$ cat src/rtl/psg_multi_cpu_interface.sv
// CPU write port for one or more SN76489-compatible PSG register banks.
// Decodes the latch/data byte protocol and keeps one latched-register pointer
// per bank. It holds `ready` low for WAIT_CYCLES cycles for each accepted write.
//
// Optional feature macro: PSG_STEREO_EN. It adds the Game Gear stereo pan
// register per bank, written when stereoSel = 1.
//
// Ports:
//   clock        - system clock, rising edge
//   nReset       - asynchronous active-low reset
//   d            - CPU data byte
//   sel          - target bank index (a value >= NUM_PSG runs the handshake only)
//   nCE, nWE     - active-low chip enable / write enable
//   ready        - high when a new write may start
//   freq         - 10-bit tone periods, bank b channel c at [(b*3+c)*10 +: 10]
//   att          - 4-bit attenuations, bank b at [b*16 +: 16] (tone0..2, noise)
//   noiseControl - per bank {FB, NF[1:0]}
//   noiseReset   - one-cycle pulse per bank after a noise-control write
//   stereoSel    - (PSG_STEREO_EN) route the write to the pan register
//   stereo       - (PSG_STEREO_EN) per-bank 8-bit pan register
module psg_multi_cpu_interface #(
  parameter int unsigned NUM_PSG     = 1,
  parameter int unsigned WAIT_CYCLES = 32,
  localparam int unsigned SEL_W      = (NUM_PSG > 1) ? $clog2(NUM_PSG) : 1
) (
  input  logic                   clock,
  input  logic                   nReset,
  input  logic [7:0]             d,
  input  logic [SEL_W-1:0]       sel,
  input  logic                   nCE,
  input  logic                   nWE,
  output logic                   ready,
  output logic [NUM_PSG*30-1:0]  freq,
  output logic [NUM_PSG*16-1:0]  att,
  output logic [NUM_PSG*3-1:0]   noiseControl,
  output logic [NUM_PSG-1:0]     noiseReset
`ifdef PSG_STEREO_EN
  ,
  input  logic                   stereoSel,
  output logic [NUM_PSG*8-1:0]   stereo
`endif
);

  localparam int unsigned CNT_W = $clog2(WAIT_CYCLES);

  typedef enum logic [1:0] {IDLE, PREPARE, WAIT, FINISH} state_t;

  typedef struct packed {
    logic [1:0] ch;
    logic       typ;
  } ptr_t;

  state_t           state, state_nx;
  logic             commit_c, capture_c;
  logic [CNT_W-1:0] cnt;
  logic [7:0]       d_q;
  logic [SEL_W-1:0] sel_q;
  ptr_t             ptr_sel, eff;

  ptr_t             ptr     [NUM_PSG];
  logic [9:0]       freq_r  [NUM_PSG][3];
  logic [3:0]       att_r   [NUM_PSG][4];
  logic [2:0]       nc_r    [NUM_PSG];
  logic [NUM_PSG-1:0] noise_rst;

`ifdef PSG_STEREO_EN
  logic             stereo_q;
  logic [7:0]       stereo_r [NUM_PSG];
`endif

  // State register, wait counter and registered ready
  always_ff @(posedge clock or negedge nReset) begin
    if (!nReset) begin
      state <= IDLE;
      cnt   <= '0;
      ready <= 1'b1;
    end else begin
      state <= state_nx;
      ready <= (state_nx == IDLE) || (state_nx == FINISH);
      if (state == PREPARE)   cnt <= '0;
      else if (state == WAIT) cnt <= cnt + CNT_W'(1);
    end
  end

  // Handshake next-state logic; commit happens on the last WAIT edge
  always_comb begin
    state_nx  = state;
    commit_c  = 1'b0;
    capture_c = 1'b0;
    case (state)
      IDLE:    if (!nCE) state_nx = PREPARE;
      PREPARE: begin
        if (!nCE && !nWE) begin
          state_nx  = WAIT;
          capture_c = 1'b1;
        end else begin
          state_nx = IDLE;
        end
      end
      WAIT: begin
        if (cnt == CNT_W'(WAIT_CYCLES - 2)) begin
          state_nx = FINISH;
          commit_c = 1'b1;
        end
      end
      FINISH:  if (nCE && nWE) state_nx = IDLE;
      default: state_nx = IDLE;
    endcase
  end

  // Captured write
  always_ff @(posedge clock or negedge nReset) begin
    if (!nReset) begin
      d_q   <= '0;
      sel_q <= '0;
`ifdef PSG_STEREO_EN
      stereo_q <= 1'b0;
`endif
    end else if (capture_c) begin
      d_q   <= d;
      sel_q <= sel;
`ifdef PSG_STEREO_EN
      stereo_q <= stereoSel;
`endif
    end
  end

  // Effective register target: a latch byte names it, a data byte reuses the pointer
  always_comb begin
    ptr_sel = '0;
    for (int b = 0; b < NUM_PSG; b++)
      if (sel_q == SEL_W'(b)) ptr_sel = ptr[b];
    eff = ptr_sel;
    if (d_q[7]) begin
      eff.ch  = d_q[6:5];
      eff.typ = d_q[4];
    end
  end

  // Register banks
  always_ff @(posedge clock or negedge nReset) begin
    if (!nReset) begin
      noise_rst <= '0;
      for (int b = 0; b < NUM_PSG; b++) begin
        ptr[b]  <= '0;
        nc_r[b] <= '0;
        for (int c = 0; c < 3; c++) freq_r[b][c] <= '0;
        for (int c = 0; c < 4; c++) att_r[b][c]  <= 4'hF;
`ifdef PSG_STEREO_EN
        stereo_r[b] <= 8'hFF;
`endif
      end
    end else begin
      noise_rst <= '0;
      if (commit_c) begin
        for (int b = 0; b < NUM_PSG; b++) begin
          if (sel_q == SEL_W'(b)) begin
`ifdef PSG_STEREO_EN
            if (stereo_q) begin
              stereo_r[b] <= d_q;
            end else
`endif
            begin
              if (d_q[7]) ptr[b] <= eff;
              if (eff.typ) begin
                att_r[b][eff.ch] <= d_q[3:0];
              end else if (eff.ch == 2'd3) begin
                nc_r[b]      <= d_q[2:0];
                noise_rst[b] <= 1'b1;
              end else begin
                for (int c = 0; c < 3; c++) begin
                  if (eff.ch == 2'(c)) begin
                    if (d_q[7]) freq_r[b][c][3:0] <= d_q[3:0];
                    else        freq_r[b][c][9:4] <= d_q[5:0];
                  end
                end
              end
            end
          end
        end
      end
    end
  end

  // Flatten register arrays onto the output buses
  for (genvar b = 0; b < NUM_PSG; b++) begin : g_bank
    for (genvar c = 0; c < 3; c++) begin : g_tone
      assign freq[(b*3+c)*10 +: 10] = freq_r[b][c];
    end
    for (genvar c = 0; c < 4; c++) begin : g_att
      assign att[b*16 + c*4 +: 4] = att_r[b][c];
    end
    assign noiseControl[b*3 +: 3] = nc_r[b];
`ifdef PSG_STEREO_EN
    assign stereo[b*8 +: 8] = stereo_r[b];
`endif
  end

  assign noiseReset = noise_rst;

endmodule
$ cat config.mk
export PLATFORM = ihp-sg13g2
export DESIGN_NAME = psg_multi_cpu_interface
export DESIGN_NICKNAME = d
export VERILOG_FILES = /design/src/rtl/psg_multi_cpu_interface.sv
export SDC_FILE = /design/constraint.sdc
export NUM_CORES = 1
export LEC_CHECK = 0
export BUFFER_PORTS_ARGS = -buffer_cell sg13g2_buf_2
export CAP_MARGIN = 20
export CORE_AREA = 22 22 128 131
export DETAILED_ROUTE_END_ITERATION = 7
export DIE_AREA = 0 0 150 153
export HOLD_SLACK_MARGIN = 0.02
export PLACE_DENSITY_LB_ADDON = 0.15
export REMOVE_ABC_BUFFERS = 1
export SETUP_SLACK_MARGIN = 0.05
export SLEW_MARGIN = 20
export SYNTH_ARGS = -nofsm -noshare
export SYNTH_HDL_FRONTEND = slang
export SYNTH_SLANG_ARGS = --single-unit
$ cat constraint.sdc
create_clock -name clock -period 1.5 [get_ports clock]
set_input_delay 0.075 -clock clock [delete_from_list [all_inputs] [get_ports clock]]
set_output_delay 0.075 -clock clock [all_outputs]
set_load 0.02 [all_outputs]
# Word-level counts from Yosys, hierarchy flattened
# Cells that the tools add are included.
# totals
ff_bits,70
inputBits,13
out_inout_bits,51
elab_cells,74
# op_classes
add_sub_neg,1
magnitude_cmp,2
eq_ne,8
mux,20
bitwise,5
n_reduce_logical,19
# ops
op,n
$reduce_and A6 Y1,6
$bwmux W16,1
$eq A2 B2 Y1 const B,5
$mux W5,2
$demux W4 S2,1
$mux W1,8
$mux W2,4
$pmux W2 S4,1
$logic_not A2 Y1,3
$mux W3,2
$reduce_and A3 Y1,2
$add A5 B1 Y5 const B,1
$eq A5 B5 Y1 const B,1
$eq A2 B1 Y1 const B,2
$mux W4,1
$not A1 Y1,4
$reduce_and A4 Y1,1
$ge A3 B3 Y1 const B,1
$logic_and A1 B1 Y1,3
$lt A3 B1 Y1 const B,1
$not A2 Y3,1
$logic_not A1 Y1,2
$reduce_bool A2 Y1,1
$logic_or A1 B1 Y1,1

# Depth between registers and ports, before layout
# Gate-level depths: netlist of run 1.
# logic_depth
word_depth,8
depth_mapped,7
depth_no_buf,4

# Worst setup path after synthesis of run 1
# OpenSTA, ideal clock, no wires.
# synth_timing
path_type,reg2reg
startpoint,reg state[0]
endpoint,reg freq_r (netlist bit freq[4])
setup_ns,0.122
arrival_ns,1.261
required_time_ns,1.378
path_slack_ns,0.116
path_stages_with_launch,7
n_path_buf,2
period_less_slack_ns,1.384
cell_sequence,dfrbpq_1 -> buf_8 -> nand3b_1 -> or4_1 -> buf_4 -> nor4_2 -> mux2_1
# synth_via
elab_chain_cells,3
# synth_lines
item,line_no,source
from (decl),53,"state_t state, state_nx;"
from (signal assigned),78,state <= state_nx;
$eq A2 B2 Y1,90,case (state)
$mux W1,90,
$reduce_and A6 Y1 (no line),-,
"to (signal, indexed assignment)",173,if (d_q[7]) freq_r[b][c][3:0] <= d_q[3:0];
"to (signal, indexed assignment)",174,else freq_r[b][c][9:4] <= d_q[5:0];
to (decl),61,logic [9:0] freq_r [NUM_PSG][3];
# No other way between the ends.
# A chain may end at the register's enable or synchronous reset.

# Worst setup path after layout of run 1
# layout_timing
startpoint,reg state[1]
endpoint,reg att_r (netlist bit att[8])
# layout_via
elab_chain_cells,3
# layout_lines
item,line_no,source
$eq A2 B2 Y1,90,
$mux W1,90,
$reduce_and A3 Y1 (no line),-,
"to (signal, indexed assignment)",166,att_r[b][eff.ch] <= d_q[3:0];
to (decl),62,logic [3:0] att_r [NUM_PSG][4];
# No other way between the ends.

==> results of run 1 <==
-- flip-flops by register name (all words and copies together) (netlist names) --
name / flops
cnt: 5
state: 2
sel_q: 1
ptr: 3
noiseReset: 1
d_q: 8
att: 16
ready: 1
noiseControl: 3
freq: 30
-- worst min-delay path, cell delays in order --
cell and delay [ns]:
sg13g2_dlygate4sd3_1 0.34, sg13g2_buf_2 0.07, sg13g2_mux2_1 0.08
-- where the power goes --
part	internal, mW	switching, mW	total [mW]
Clock	0.822	0.505	1.33
Sequential	2.85	0.138	2.99
Combinational	0.282	0.332	0.614
Total	3.95	0.976	4.93
-- worst max-delay path by stage --
stage             start  endpoint  slack, ns  cells after the start
5_1_grt        state[1]  freq[14]       0.06                      5
4_1_cts        state[1]  freq[18]       0.11                      5
6_report       state[1]    att[8]       0.15                      6
2_1_floorplan  state[0]   freq[4]       0.09                      4
3_5_place_dp   state[1]    att[5]       0.13                      6
3_3_place_gp   state[1]  freq[28]       0.16                      5
-- metrics by stage --
step | area (µm²) | hold WS, ns | total power, mW | setup WS, ns
after floorplan | 5360 | 0.165 | 3.34 | 0.0935
after global placement | 6160 | 0.268 | 3.59 | 0.161
after detailed placement | 6160 | 0.268 | 3.60 | 0.127
after CTS | 6820 | 0.290 | 4.96 | 0.107
after global routing | 6830 | 0.261 | 5.12 | 0.0594
final | 6830 | 0.297 | 4.93 | 0.151
-- final cells by class --
class / instances / area (µm²)
inverters: 28 / 152
multi-input cells: 125 / 1780
flip-flops and latches: 70 / 3430
fillers: 547 / 4350
clock inverters: 10 / 54.4
clock buffers: 17 / 392
repair buffers: 107 / 1020
-- cells in the final DEF, fill, tap and decap left out, drive strengths merged, types with 4 or more instances in the layout --
master         n
a22oi          4
buf          111
dfrbpq        70
nor2           5
or3            4
nor2b          5
o21ai          5
mux2          62
inv           38
or4            4
nor3           8
a21oi          4
nand2          4
dlygate4sd3   13
nand2b         4
-- kinds of logic after synthesis --
| family | share of synthesized area |
|---|---|
| AND/OR/NAND/NOR | 0.0944 |
| multiplexers | 0.207 |
| flip-flops | 0.631 |
| buffers and inverters | 0.0424 |
| AO/OA/AOI/OAI | 0.0257 |
-- layer usage --
| layer | GRT usage | wire [µm] | share of wire | up-vias |
|---|---|---|---|---|
| Metal1 | - | - | - | 1102 |
| Metal2 | 0.145 | 5250 | 0.55 | 882 |
| Metal3 | 0.0992 | 4320 | 0.45 | 6 |
| Metal4 | 0 | 45 | 0.0047 | 0 |
| Metal5 | 0 | 0 | 0 | - |
-- what timing repair did --
action,in CTS,in global routing
gates resized for setup,0,4
hold endpoints to repair,15,0
setup endpoints to repair,0,22
hold buffers,13,0
==> summary.md, run 1 <==
VDD sags by at most 11,500 µV. Sorting the synthesized cells by how often they occur yields sg13g2_dfrbpq_1 (70), sg13g2_mux2_1 (62), sg13g2_inv_1 (28), sg13g2_nor3_1 (8). The clock edge transition at the registers on the reported setup and hold paths was 0.03 ns; the global placer's final weighted congestion was 0.500.

The startpoint identified for the worst register-to-register timing path is state[1]. The run gives 2 as the maximum clock path buffer count. Most instantiated flip-flop cell in the synthesis netlist: sg13g2_dfrbpq_1. Capture endpoint of the worst hold path: d_q[4]. For the well tap count, the log shows 0.

After detailed routing, the average wire length per cell comes to 26.9 µm. Traced cell by cell, the critical path runs through nand3b_1, or4_1, buf_1, nor3_1, buf_1, mux2_1. Detailed placement finished with a half-perimeter wire length of 7190 µm.

The count of TritonRoute iterations in the first routing pass is 4, and the starting density of the core is 0.487. The x dimension of the die is 150 µm, and the top-area cell type share of the netlist area is 0.631. Total number of placement rows: 28. The tools report the via count of the first global-routing pass as 2,204. The floorplan step set the die height to 153 µm.

For the number of non-filler instances in the completed layout, the log shows 357. A synthesized cell averages 23.6 µm². The biggest cell delay along the critical path was 0.24 ns. The type of destination of the critical path was a register.

The tools report the final number of hold-violating endpoints as 0. Area of the placeable core: 11,200 µm². For the final net count, the log shows 362. The proportion of layout cells with a drive suffix above 1 was 0.252.

Of all nets on the critical path, the largest fanout is 8. The run finished, with violations left. The clock arrives with 0.00606 ns of skew. The run gives 1 as the synthesis warning total.

Power density over the cells: 722 nW/µm². The worst hold-check path type is in2reg. Across the run, the number of max-cap violations was 0. The tools report the portion of the post-synthesis area used by sequential elements as 0.631.

The mean number of vias per cell was 5.57. The count of pins over their slew limit was 0. The worst register-to-register path ends at att[8]. Kind of cell with the highest combined delay on the critical path: simple AND/OR/NAND/NOR gates. Static timing analysis puts the maximum clock frequency at 741 MHz. The number of input and output port buffers inserted was 63; the count of buffer and inverter cells on the critical path was 2.

Summed over all layers, the global routing overflow is 0. The H-tree was split into 4 levels. The worst-margin pin slew is 0.249 ns, and the data arrival at the endpoint of the critical path is 1.56 ns. The cell count of the worst hold path came out at 3.

The number of different library cells used by synthesis comes to 24. Worst endpoint required time: 1.71 ns. The logs give 0 for the number of DRC violations after detailed routing and 17 for the largest net degree at the start of global routing. Across all register-to-register paths, the minimum setup slack is 0.15 ns. Once the clock tree was built, the setup fixing pass inserted 0 buffers. For the number of CTS-inserted buffers, the log shows 17.

By area the synthesized netlist is led by sg13g2_dfrbpq_1 (63%), sg13g2_mux2_1 (21%), sg13g2_inv_1 (2.8%), sg13g2_nor3_1 (1.3%), sg13g2_nor4_2 (1.2%). Setup repair after global routing left no endpoint under its margin. The slowest stage of the critical path is the sg13g2_dfrbpq_1 cell.

The most common cell in the synthesized netlist was sg13g2_dfrbpq_1. The tools report the overall routing resource usage as 0.0598. The remaining antenna violation count after routing is 0. The tools report the worst slew slack as a fraction of its limit as 0.901. The first global-routing pass estimated 14,800 µm of wire. For this design the static power due to leakage is 321 nW. The final reports fail on max-fanout violations.

In this run, the number of DRC markers left after iteration 0 of detailed routing was 90. Once placement completed, the tool counted placed cells totaling 317. The share of the clock period used by the worst path after layout was 0.899. The source-to-sink clock delay at the later pin of the worst-skew pair is 0.33 ns. In the final timing run, aggregate negative setup slack is 0 ns.

64 I/O pins were placed. Most area-hungry cell type in the Yosys netlist: sg13g2_dfrbpq_1. The layout overhead on the synthesized area was 25.6%. TritonCTS built the clock tree. The tools report the area of the die as 23,000 µm².

After layout, the minimum clock period comes to 1.35 ns. The critical path in this run is classified as reg2reg. The synthesized design contains 70 register bits. Synthesized instance count: 230.

The number of antenna violations at the first check in global routing came out at 0. Total number of vias: 1,990. By instance count, the cell type seen most on the critical path is sg13g2_buf_1.

Setup violations remaining at the end of the flow were counted as 0. The core occupancy in the finished layout is 0.611. The startpoint of the worst hold path was d[4].

The tools report the clock tree root buffer cell as sg13g2_buf_4. The clock sink total is 70. The repair_antennas step left the layout with diodes totalling 0.

The logs give 1 for the max-fanout violation count and 9620 µm for the routed wire length. The worst register-to-register path has a depth of 6. Summing every instance area after synthesis gives 5440 µm². The worst setup path is launched from a register.
(Power assumes the default switching activity.)
==> run 2, diff against run 1 <==
Clock period 1.5 ns to 1.6 ns, I/O delays scaled along.
==> summary.md, run 2 (synthesis results as in run 1) <==
The biggest fanout along the worst timing path works out to 8 (unchanged). The global placer's final weighted congestion came out at 0.498 (-0.28%). The tools report the capture endpoint of the worst hold path as d_q[6].

Starting density of the core: 0.487 (unchanged). Setup repair after global routing left no endpoint under its margin. The final net count was 358 (-1.1%). The root buffer cell chosen for the clock tree is sg13g2_buf_4. The post-placement worst setup slack is 0.226 ns (+0.0988 ns), and the layout overhead on the synthesized area is 24.8%.

The most frequent standard cell in the layout excluding fill and tap cells was sg13g2_dfrbpq_1. The length in cells of the worst reg-to-reg path is 5 (-1). Routed wire length: 9380 µm (-2.5%). Overall routing resource usage: 0.0595 (-0.000307).

The remaining antenna violation count after routing was 0 (unchanged). The logs give 14,600 µm (-1.2%) for the wire length of the first global-routing pass and 0 (unchanged) for the final number of hold-violating endpoints. The x dimension of the die was 150 µm (unchanged); the shortest clock period the worst path allows after layout was 1.39 ns (+0.0371 ns). The clock sink total came out at 70 (unchanged).

The via count of the first global-routing pass is 2,184 (-0.91%), and the post-route setup TNS is 0 ns (unchanged). The tools report the worst reg2reg path startpoint as state[1]. For the number of filler cells placed in the layout, the log shows 575 (+5.1%).

The flow ran to the end, but the final reports show violations. The proportion of layout cells with a drive suffix above 1 was 0.238 (-0.0141). The run gives 0 (unchanged) as the number of max-cap violations. The run gives 28 (unchanged) as the total number of placement rows. The max-fanout violation count is 1 (unchanged), and the register area is 3430 µm² (unchanged). The power density over the cells came out at 681 nW/µm² (-5.7%). The floorplan die height works out to 153 µm (unchanged). The worst hold-check path type is in2reg.

For the number of I/O pins, the log shows 64 (unchanged). Antenna diode count: 0 (unchanged). The count of pins over their slew limit was 0 (unchanged); the source-to-sink clock delay at the later pin of the worst-skew pair was 0.33 ns (about the same). Leakage dissipation: 317 nW (-1.3%). Count of H-tree levels built during CTS: 4 (unchanged).

Leaving out fill and tap cells, the most frequent cells in the layout are sg13g2_dfrbpq_1 (70), sg13g2_buf_2 (64), sg13g2_mux2_1 (62). The worst-margin pin slew is 0.270 ns (+0.0203 ns), and the worst hold slack is 0.300 ns (+0.00226 ns). The count of TritonRoute iterations in the first routing pass is 3 (-1), and the worst endpoint required time is 1.82 ns (+0.11 ns).

The worst setup path is launched from a register. The tools report the largest net degree at the start of global routing as 17 (unchanged). The multi-input gate area in the final layout is 1780 µm² (-0.10%). For the final setup skew, the log shows 0.00519 ns (-0.000868 ns). The logs give 0 (unchanged) for the well tap count and 2 (unchanged) for the maximum clock path buffer count. The number of DRC violations after detailed-routing iteration 0 came out at 53 (-41%). For the detailed placement HPWL, the log shows 7170 µm (-0.40%). The class of the most critical setup path is reg2reg.

The clock edge transition at the registers on the reported setup and hold paths works out to 0.03 ns (about the same). The detail-routed net length per standard cell is 26.6 µm (-1.4%), and the maximum operating frequency is 721 MHz (-2.7%). Number of input and output port buffers inserted: 63 (unchanged).

Share of the clock period used by the worst path after layout: 0.866 (-0.0331). TritonCTS built the clock tree. The cell count of the worst hold path works out to 3 (unchanged). The number of DRC violations after detailed routing was 0 (unchanged); the number of antenna violations at the first check in global routing was 0 (unchanged). The checks that failed: max-fanout violations.

The logs give 0 (unchanged) for the number of endpoints failing setup at the final stage and 0 (unchanged) for the count of buffers added by post-CTS timing repair for setup. The worst slew slack as a fraction of its limit was 0.892 (-0.00810). The tools report the startpoint of the worst hold path as d[6].

The global route total overflow was 0 (unchanged); the total number of vias was 1,961 (-1.5%). The worst setup path is captured at a register. The maximum VDD drop is 6570 µV (-43%), and the area of the die is 23,000 µm² (unchanged). The area of the placeable core is 11,200 µm² (unchanged).

The run gives 1.60 ns (+0.04 ns) as the data arrival at the endpoint of the critical path. The final worst-path setup slack came out at 0.214 ns (+0.0630 ns). The mean number of vias per cell was 5.56 (-0.34%); the flip-flop count of the largest register after layout was 30 (unchanged). The tools report the endpoint of the most critical register-to-register path as freq[14]. The run gives 17 (unchanged) as the number of CTS-inserted buffers. Reg2reg setup slack: 0.21 ns (+0.06 ns).
[run 2: cell types whose count changed in the layout (fill, tap and decap cells not counted)]
cell and change:
sg13g2_or4_1 +1, sg13g2_or4_2 -1, sg13g2_buf_2 -5, sg13g2_buf_1 +1
[run 2: worst max-delay path, stage by stage, from the launching register on]
cell	delay, ns
sg13g2_dfrbpq_1	0.24
sg13g2_nand3b_1	0.12
sg13g2_or4_1	0.22
sg13g2_buf_1	0.16
sg13g2_or4_1	0.34
sg13g2_mux2_1	0.18
[run 2: worst max-delay path by stage]
| stage | endpoint | startpoint |
|---|---|---|
| floorplan | freq[4] | state[0] |
| global placement | freq[28] | state[1] |
| detailed placement | freq[17] | state[1] |
| CTS | freq[14] | state[1] |
| global route | freq[14] | state[1] |
| finish | freq[14] | state[1] |
[run 2: layer usage]
metal   wire length, µm  global-route usage
Metal5                0                   0
Metal4                7                   0
Metal3             4300              0.0981
Metal2             5070               0.145
[run 2: through the flow]
step / total power, mW / instance area (µm²) / utilization / std cells
2_1_floorplan: 3.13 / 5360 / - / 223
3_3_place_gp: 3.36 / 6130 / 0.548 / 313
3_5_place_dp: 3.37 / 6130 / 0.548 / 313
4_1_cts: 4.66 / 6790 / 0.607 / 353
5_1_grt: 4.81 / 6790 / 0.607 / 353
6_report: 4.62 / 6790 / 0.607 / 353
[run 2: what timing repair did]
action                    4_1_cts  5_1_grt
hold endpoints to repair       17        0
hold buffers                   13        0
resized for setup               0        0
[run 2: cell type report]
type / instances / area share
repair buffers: 103 / 0.145
clock inverters: 10 / 0.00802
multi-input cells: 125 / 0.262
clock buffers: 17 / 0.0577
inverters: 28 / 0.0225
flip-flops and latches: 70 / 0.505
[run 2: where the power goes]
| group | switching (mW) | internal [mW] |
|---|---|---|
| registers | 0.127 | 2.67 |
| clock network | 0.477 | 0.771 |
| logic | 0.311 | 0.263 |
==> run 3, diff against run 2 <==
Settings changed: CORE_AREA 22 22 128 131 to 18 18 167 170, DIE_AREA 0 0 150 153 to 0 0 185 188.
==> summary.md, run 3 (synthesis results as in run 1) <==
The flow ran to the end, but the final reports show violations. The checks that failed: max-fanout violations. The tools report the data arrival at the endpoint of the critical path as 1.59 ns (about the same). The number of non-filler instances in the completed layout is 354 (+0.28%), and the clock edge transition at the registers on the reported setup and hold paths is 0.03 ns (about the same). Startpoint class of the critical path: a register.

The number of DRC violations after detailed routing is 0 (unchanged). Number of I/O pins: 64 (unchanged). The library cells used most frequently in the layout, excluding fill and tap cells, are sg13g2_dfrbpq_1 (70), sg13g2_buf_2 (63), sg13g2_mux2_1 (62). The flip-flop count of the largest register after layout was 30 (unchanged).

For the number of DRC violations after detailed-routing iteration 0, the log shows 83 (+57%). The total power is 5.49 mW (+19%), and the proportion of layout cells with a drive suffix above 1 is 0.234 (-0.00350). The share of the clock period used by the worst path after layout is 0.889 (+0.0227), and the source-to-sink clock delay at the later pin of the worst-skew pair is 0.30 ns (-0.03 ns). The x dimension of the die is 185 µm (+23%), and the number of instances in the placed design is 316 (+0.96%). Count of pins over their slew limit: 0 (unchanged).

For the number of max-cap violations, the log shows 0 (unchanged). Total number of placement rows: 39 (+39%). The routed wire length was 10,900 µm (+17%); the shortest clock period the worst path allows after layout was 1.42 ns (+0.0363 ns).

The post-detailed-placement cell area is 6150 µm² (+0.33%), and the maximum operating frequency is 703 MHz (-2.6%). Most frequent standard cell in the layout excluding fill and tap cells: sg13g2_dfrbpq_1. The worst endpoint required time is 1.77 ns (-0.05 ns), and the clock sink total is 70 (unchanged).

In this run the clock root is driven by a sg13g2_buf_8. The maximum clock path buffer count was 2 (unchanged). The maximum VDD drop is 3790 µV (-42%).

STA classifies the critical path endpoint as a register. The mean number of vias per cell works out to 5.60 (+0.73%). The number of antenna violations at the first check in global routing is 0 (unchanged). Power density over the cells: 770 nW/µm² (+13%).

The number of input and output port buffers inserted is 63 (unchanged), and the worst hold slack is 0.0414 ns (-0.258 ns). Setup repair after global routing left no endpoint under its margin. The final setup skew was 0.0134 ns (+0.00821 ns). The critical path in this run is classified as reg2reg. The area of the die came out at 34,800 µm² (+52%). The reg2reg setup slack is 0.18 ns (-0.04 ns).

The global placer's final weighted congestion is 0.461 (-7.5%), and the detail-routed net length per standard cell is 30.9 µm (+16%). The well tap count came out at 0 (unchanged). The worst hold path belongs to the class in2reg. The global route total overflow was 0 (unchanged); the count of H-tree levels built during CTS was 4 (unchanged). Wire length of the first global-routing pass: 16,900 µm (+16%).

The overall routing resource usage was 0.0449 (-0.0146); the biggest fanout along the worst timing path was 8 (unchanged). The max-fanout violation count is 1 (unchanged), and the number of CTS-inserted buffers is 17 (unchanged). The post-route setup TNS came out at 0 ns (unchanged). For the final worst-path setup slack, the log shows 0.178 ns (-0.0363 ns).

The tools report the detailed placement HPWL as 8360 µm (+17%). TritonCTS built the clock tree. Core occupancy in the finished layout: 0.326 (-0.281).

Remaining antenna violation count after routing: 0 (unchanged). The number of endpoints failing setup at the final stage is 0 (unchanged), and the via count of the first global-routing pass is 2,298 (+5.2%). The starting density of the core is 0.249 (-0.238), and the post-placement worst setup slack is 0.136 ns (-0.0906 ns).

For the count of TritonRoute iterations in the first routing pass, the log shows 4 (+1). Compared with the post-synthesis result, the final layout area differs by 31.2%. Largest net degree at the start of global routing: 17 (unchanged). The detailed-routed wire length on Metal3 was 5000 µm (+16%). The logs give 5890 µm (+16%) for the routed length on Metal2 and 0 (unchanged) for the count of buffers added by post-CTS timing repair for setup.

The run gives 0 (unchanged) as the antenna diode count. Worst-margin pin slew: 0.338 ns (+0.0680 ns). The floorplan die height is 188 µm (+23%), and the total Metal4 wirelength after detailed routing is 32 µm (+360%). The tools report the final net count as 359 (+0.28%).

The area of the placeable core is 21,900 µm² (+96%). The final number of hold-violating endpoints was 0 (unchanged). The run gives 0.865 (-0.0271) as the worst slew slack as a fraction of its limit.

The run gives 968 nW (+210%) as the leakage dissipation. The total number of vias is 1,981 (+1.0%), and the final design instance area without fill is 7130 µm² (+5.1%).
run 3: cell types whose count changed in the layout (fill, tap and decap cells not counted):
cell                  before  now
sg13g2_buf_1              26   30
sg13g2_buf_16              0   16
sg13g2_buf_2              64   63
sg13g2_buf_4               1    0
sg13g2_buf_8              16    1
sg13g2_dlygate4sd3_1      13   11
run 3: path summary, 6_finish.rpt:
| path | start | to | cells past startpoint |
|---|---|---|---|
| worst min register to register | cnt[4] | cnt[4] | 1 |
| max in group asynchronous | nReset | freq[3] | 4 |
| worst min-delay path | nWE | ready | 3 |
| min in group asynchronous | nReset | ptr[1] | 2 |
| worst max register to register | state[1] | freq[5] | 6 |
| worst max-delay path | state[1] | freq[5] | 6 |
run 3: worst max-delay path, cell delays in order, from the launching register on:
cell and delay (ns):
sg13g2_dfrbpq_1 0.25, sg13g2_nand3b_1 0.13, sg13g2_or4_1 0.23, sg13g2_buf_1 0.15, sg13g2_nor4_2 0.14, sg13g2_buf_1 0.20
sg13g2_mux2_1 0.21
run 3: cell type report:
| cell class | count | area (µm²) |
|---|---|---|
| multi-input cells | 125 | 1780 |
| inverters | 28 | 152 |
| fillers | 1421 | 14700 |
| flip-flops and latches | 70 | 3430 |
| clock inverters | 10 | 54.4 |
| repair buffers | 104 | 969 |
| clock buffers | 17 | 749 |
run 3: layer usage:
layer,vias up,GRT usage,share of wire
Metal3,6,0.0739,0.46
Metal2,879,0.109,0.54
Metal5,-,0,0
Metal4,0,0,0.0029
Metal1,1096,-,-
run 3: what timing repair did:
action | CTS | global route
hold buffers | 11 | 0
setup endpoints to repair | 0 | 2
hold endpoints to repair | 13 | 0
resized for setup | 0 | 0
run 3: where the power goes:
part,internal (mW),switching (mW)
Combinational,0.250,0.309
Sequential,2.67,0.130
Clock,1.51,0.617
Total,4.44,1.06
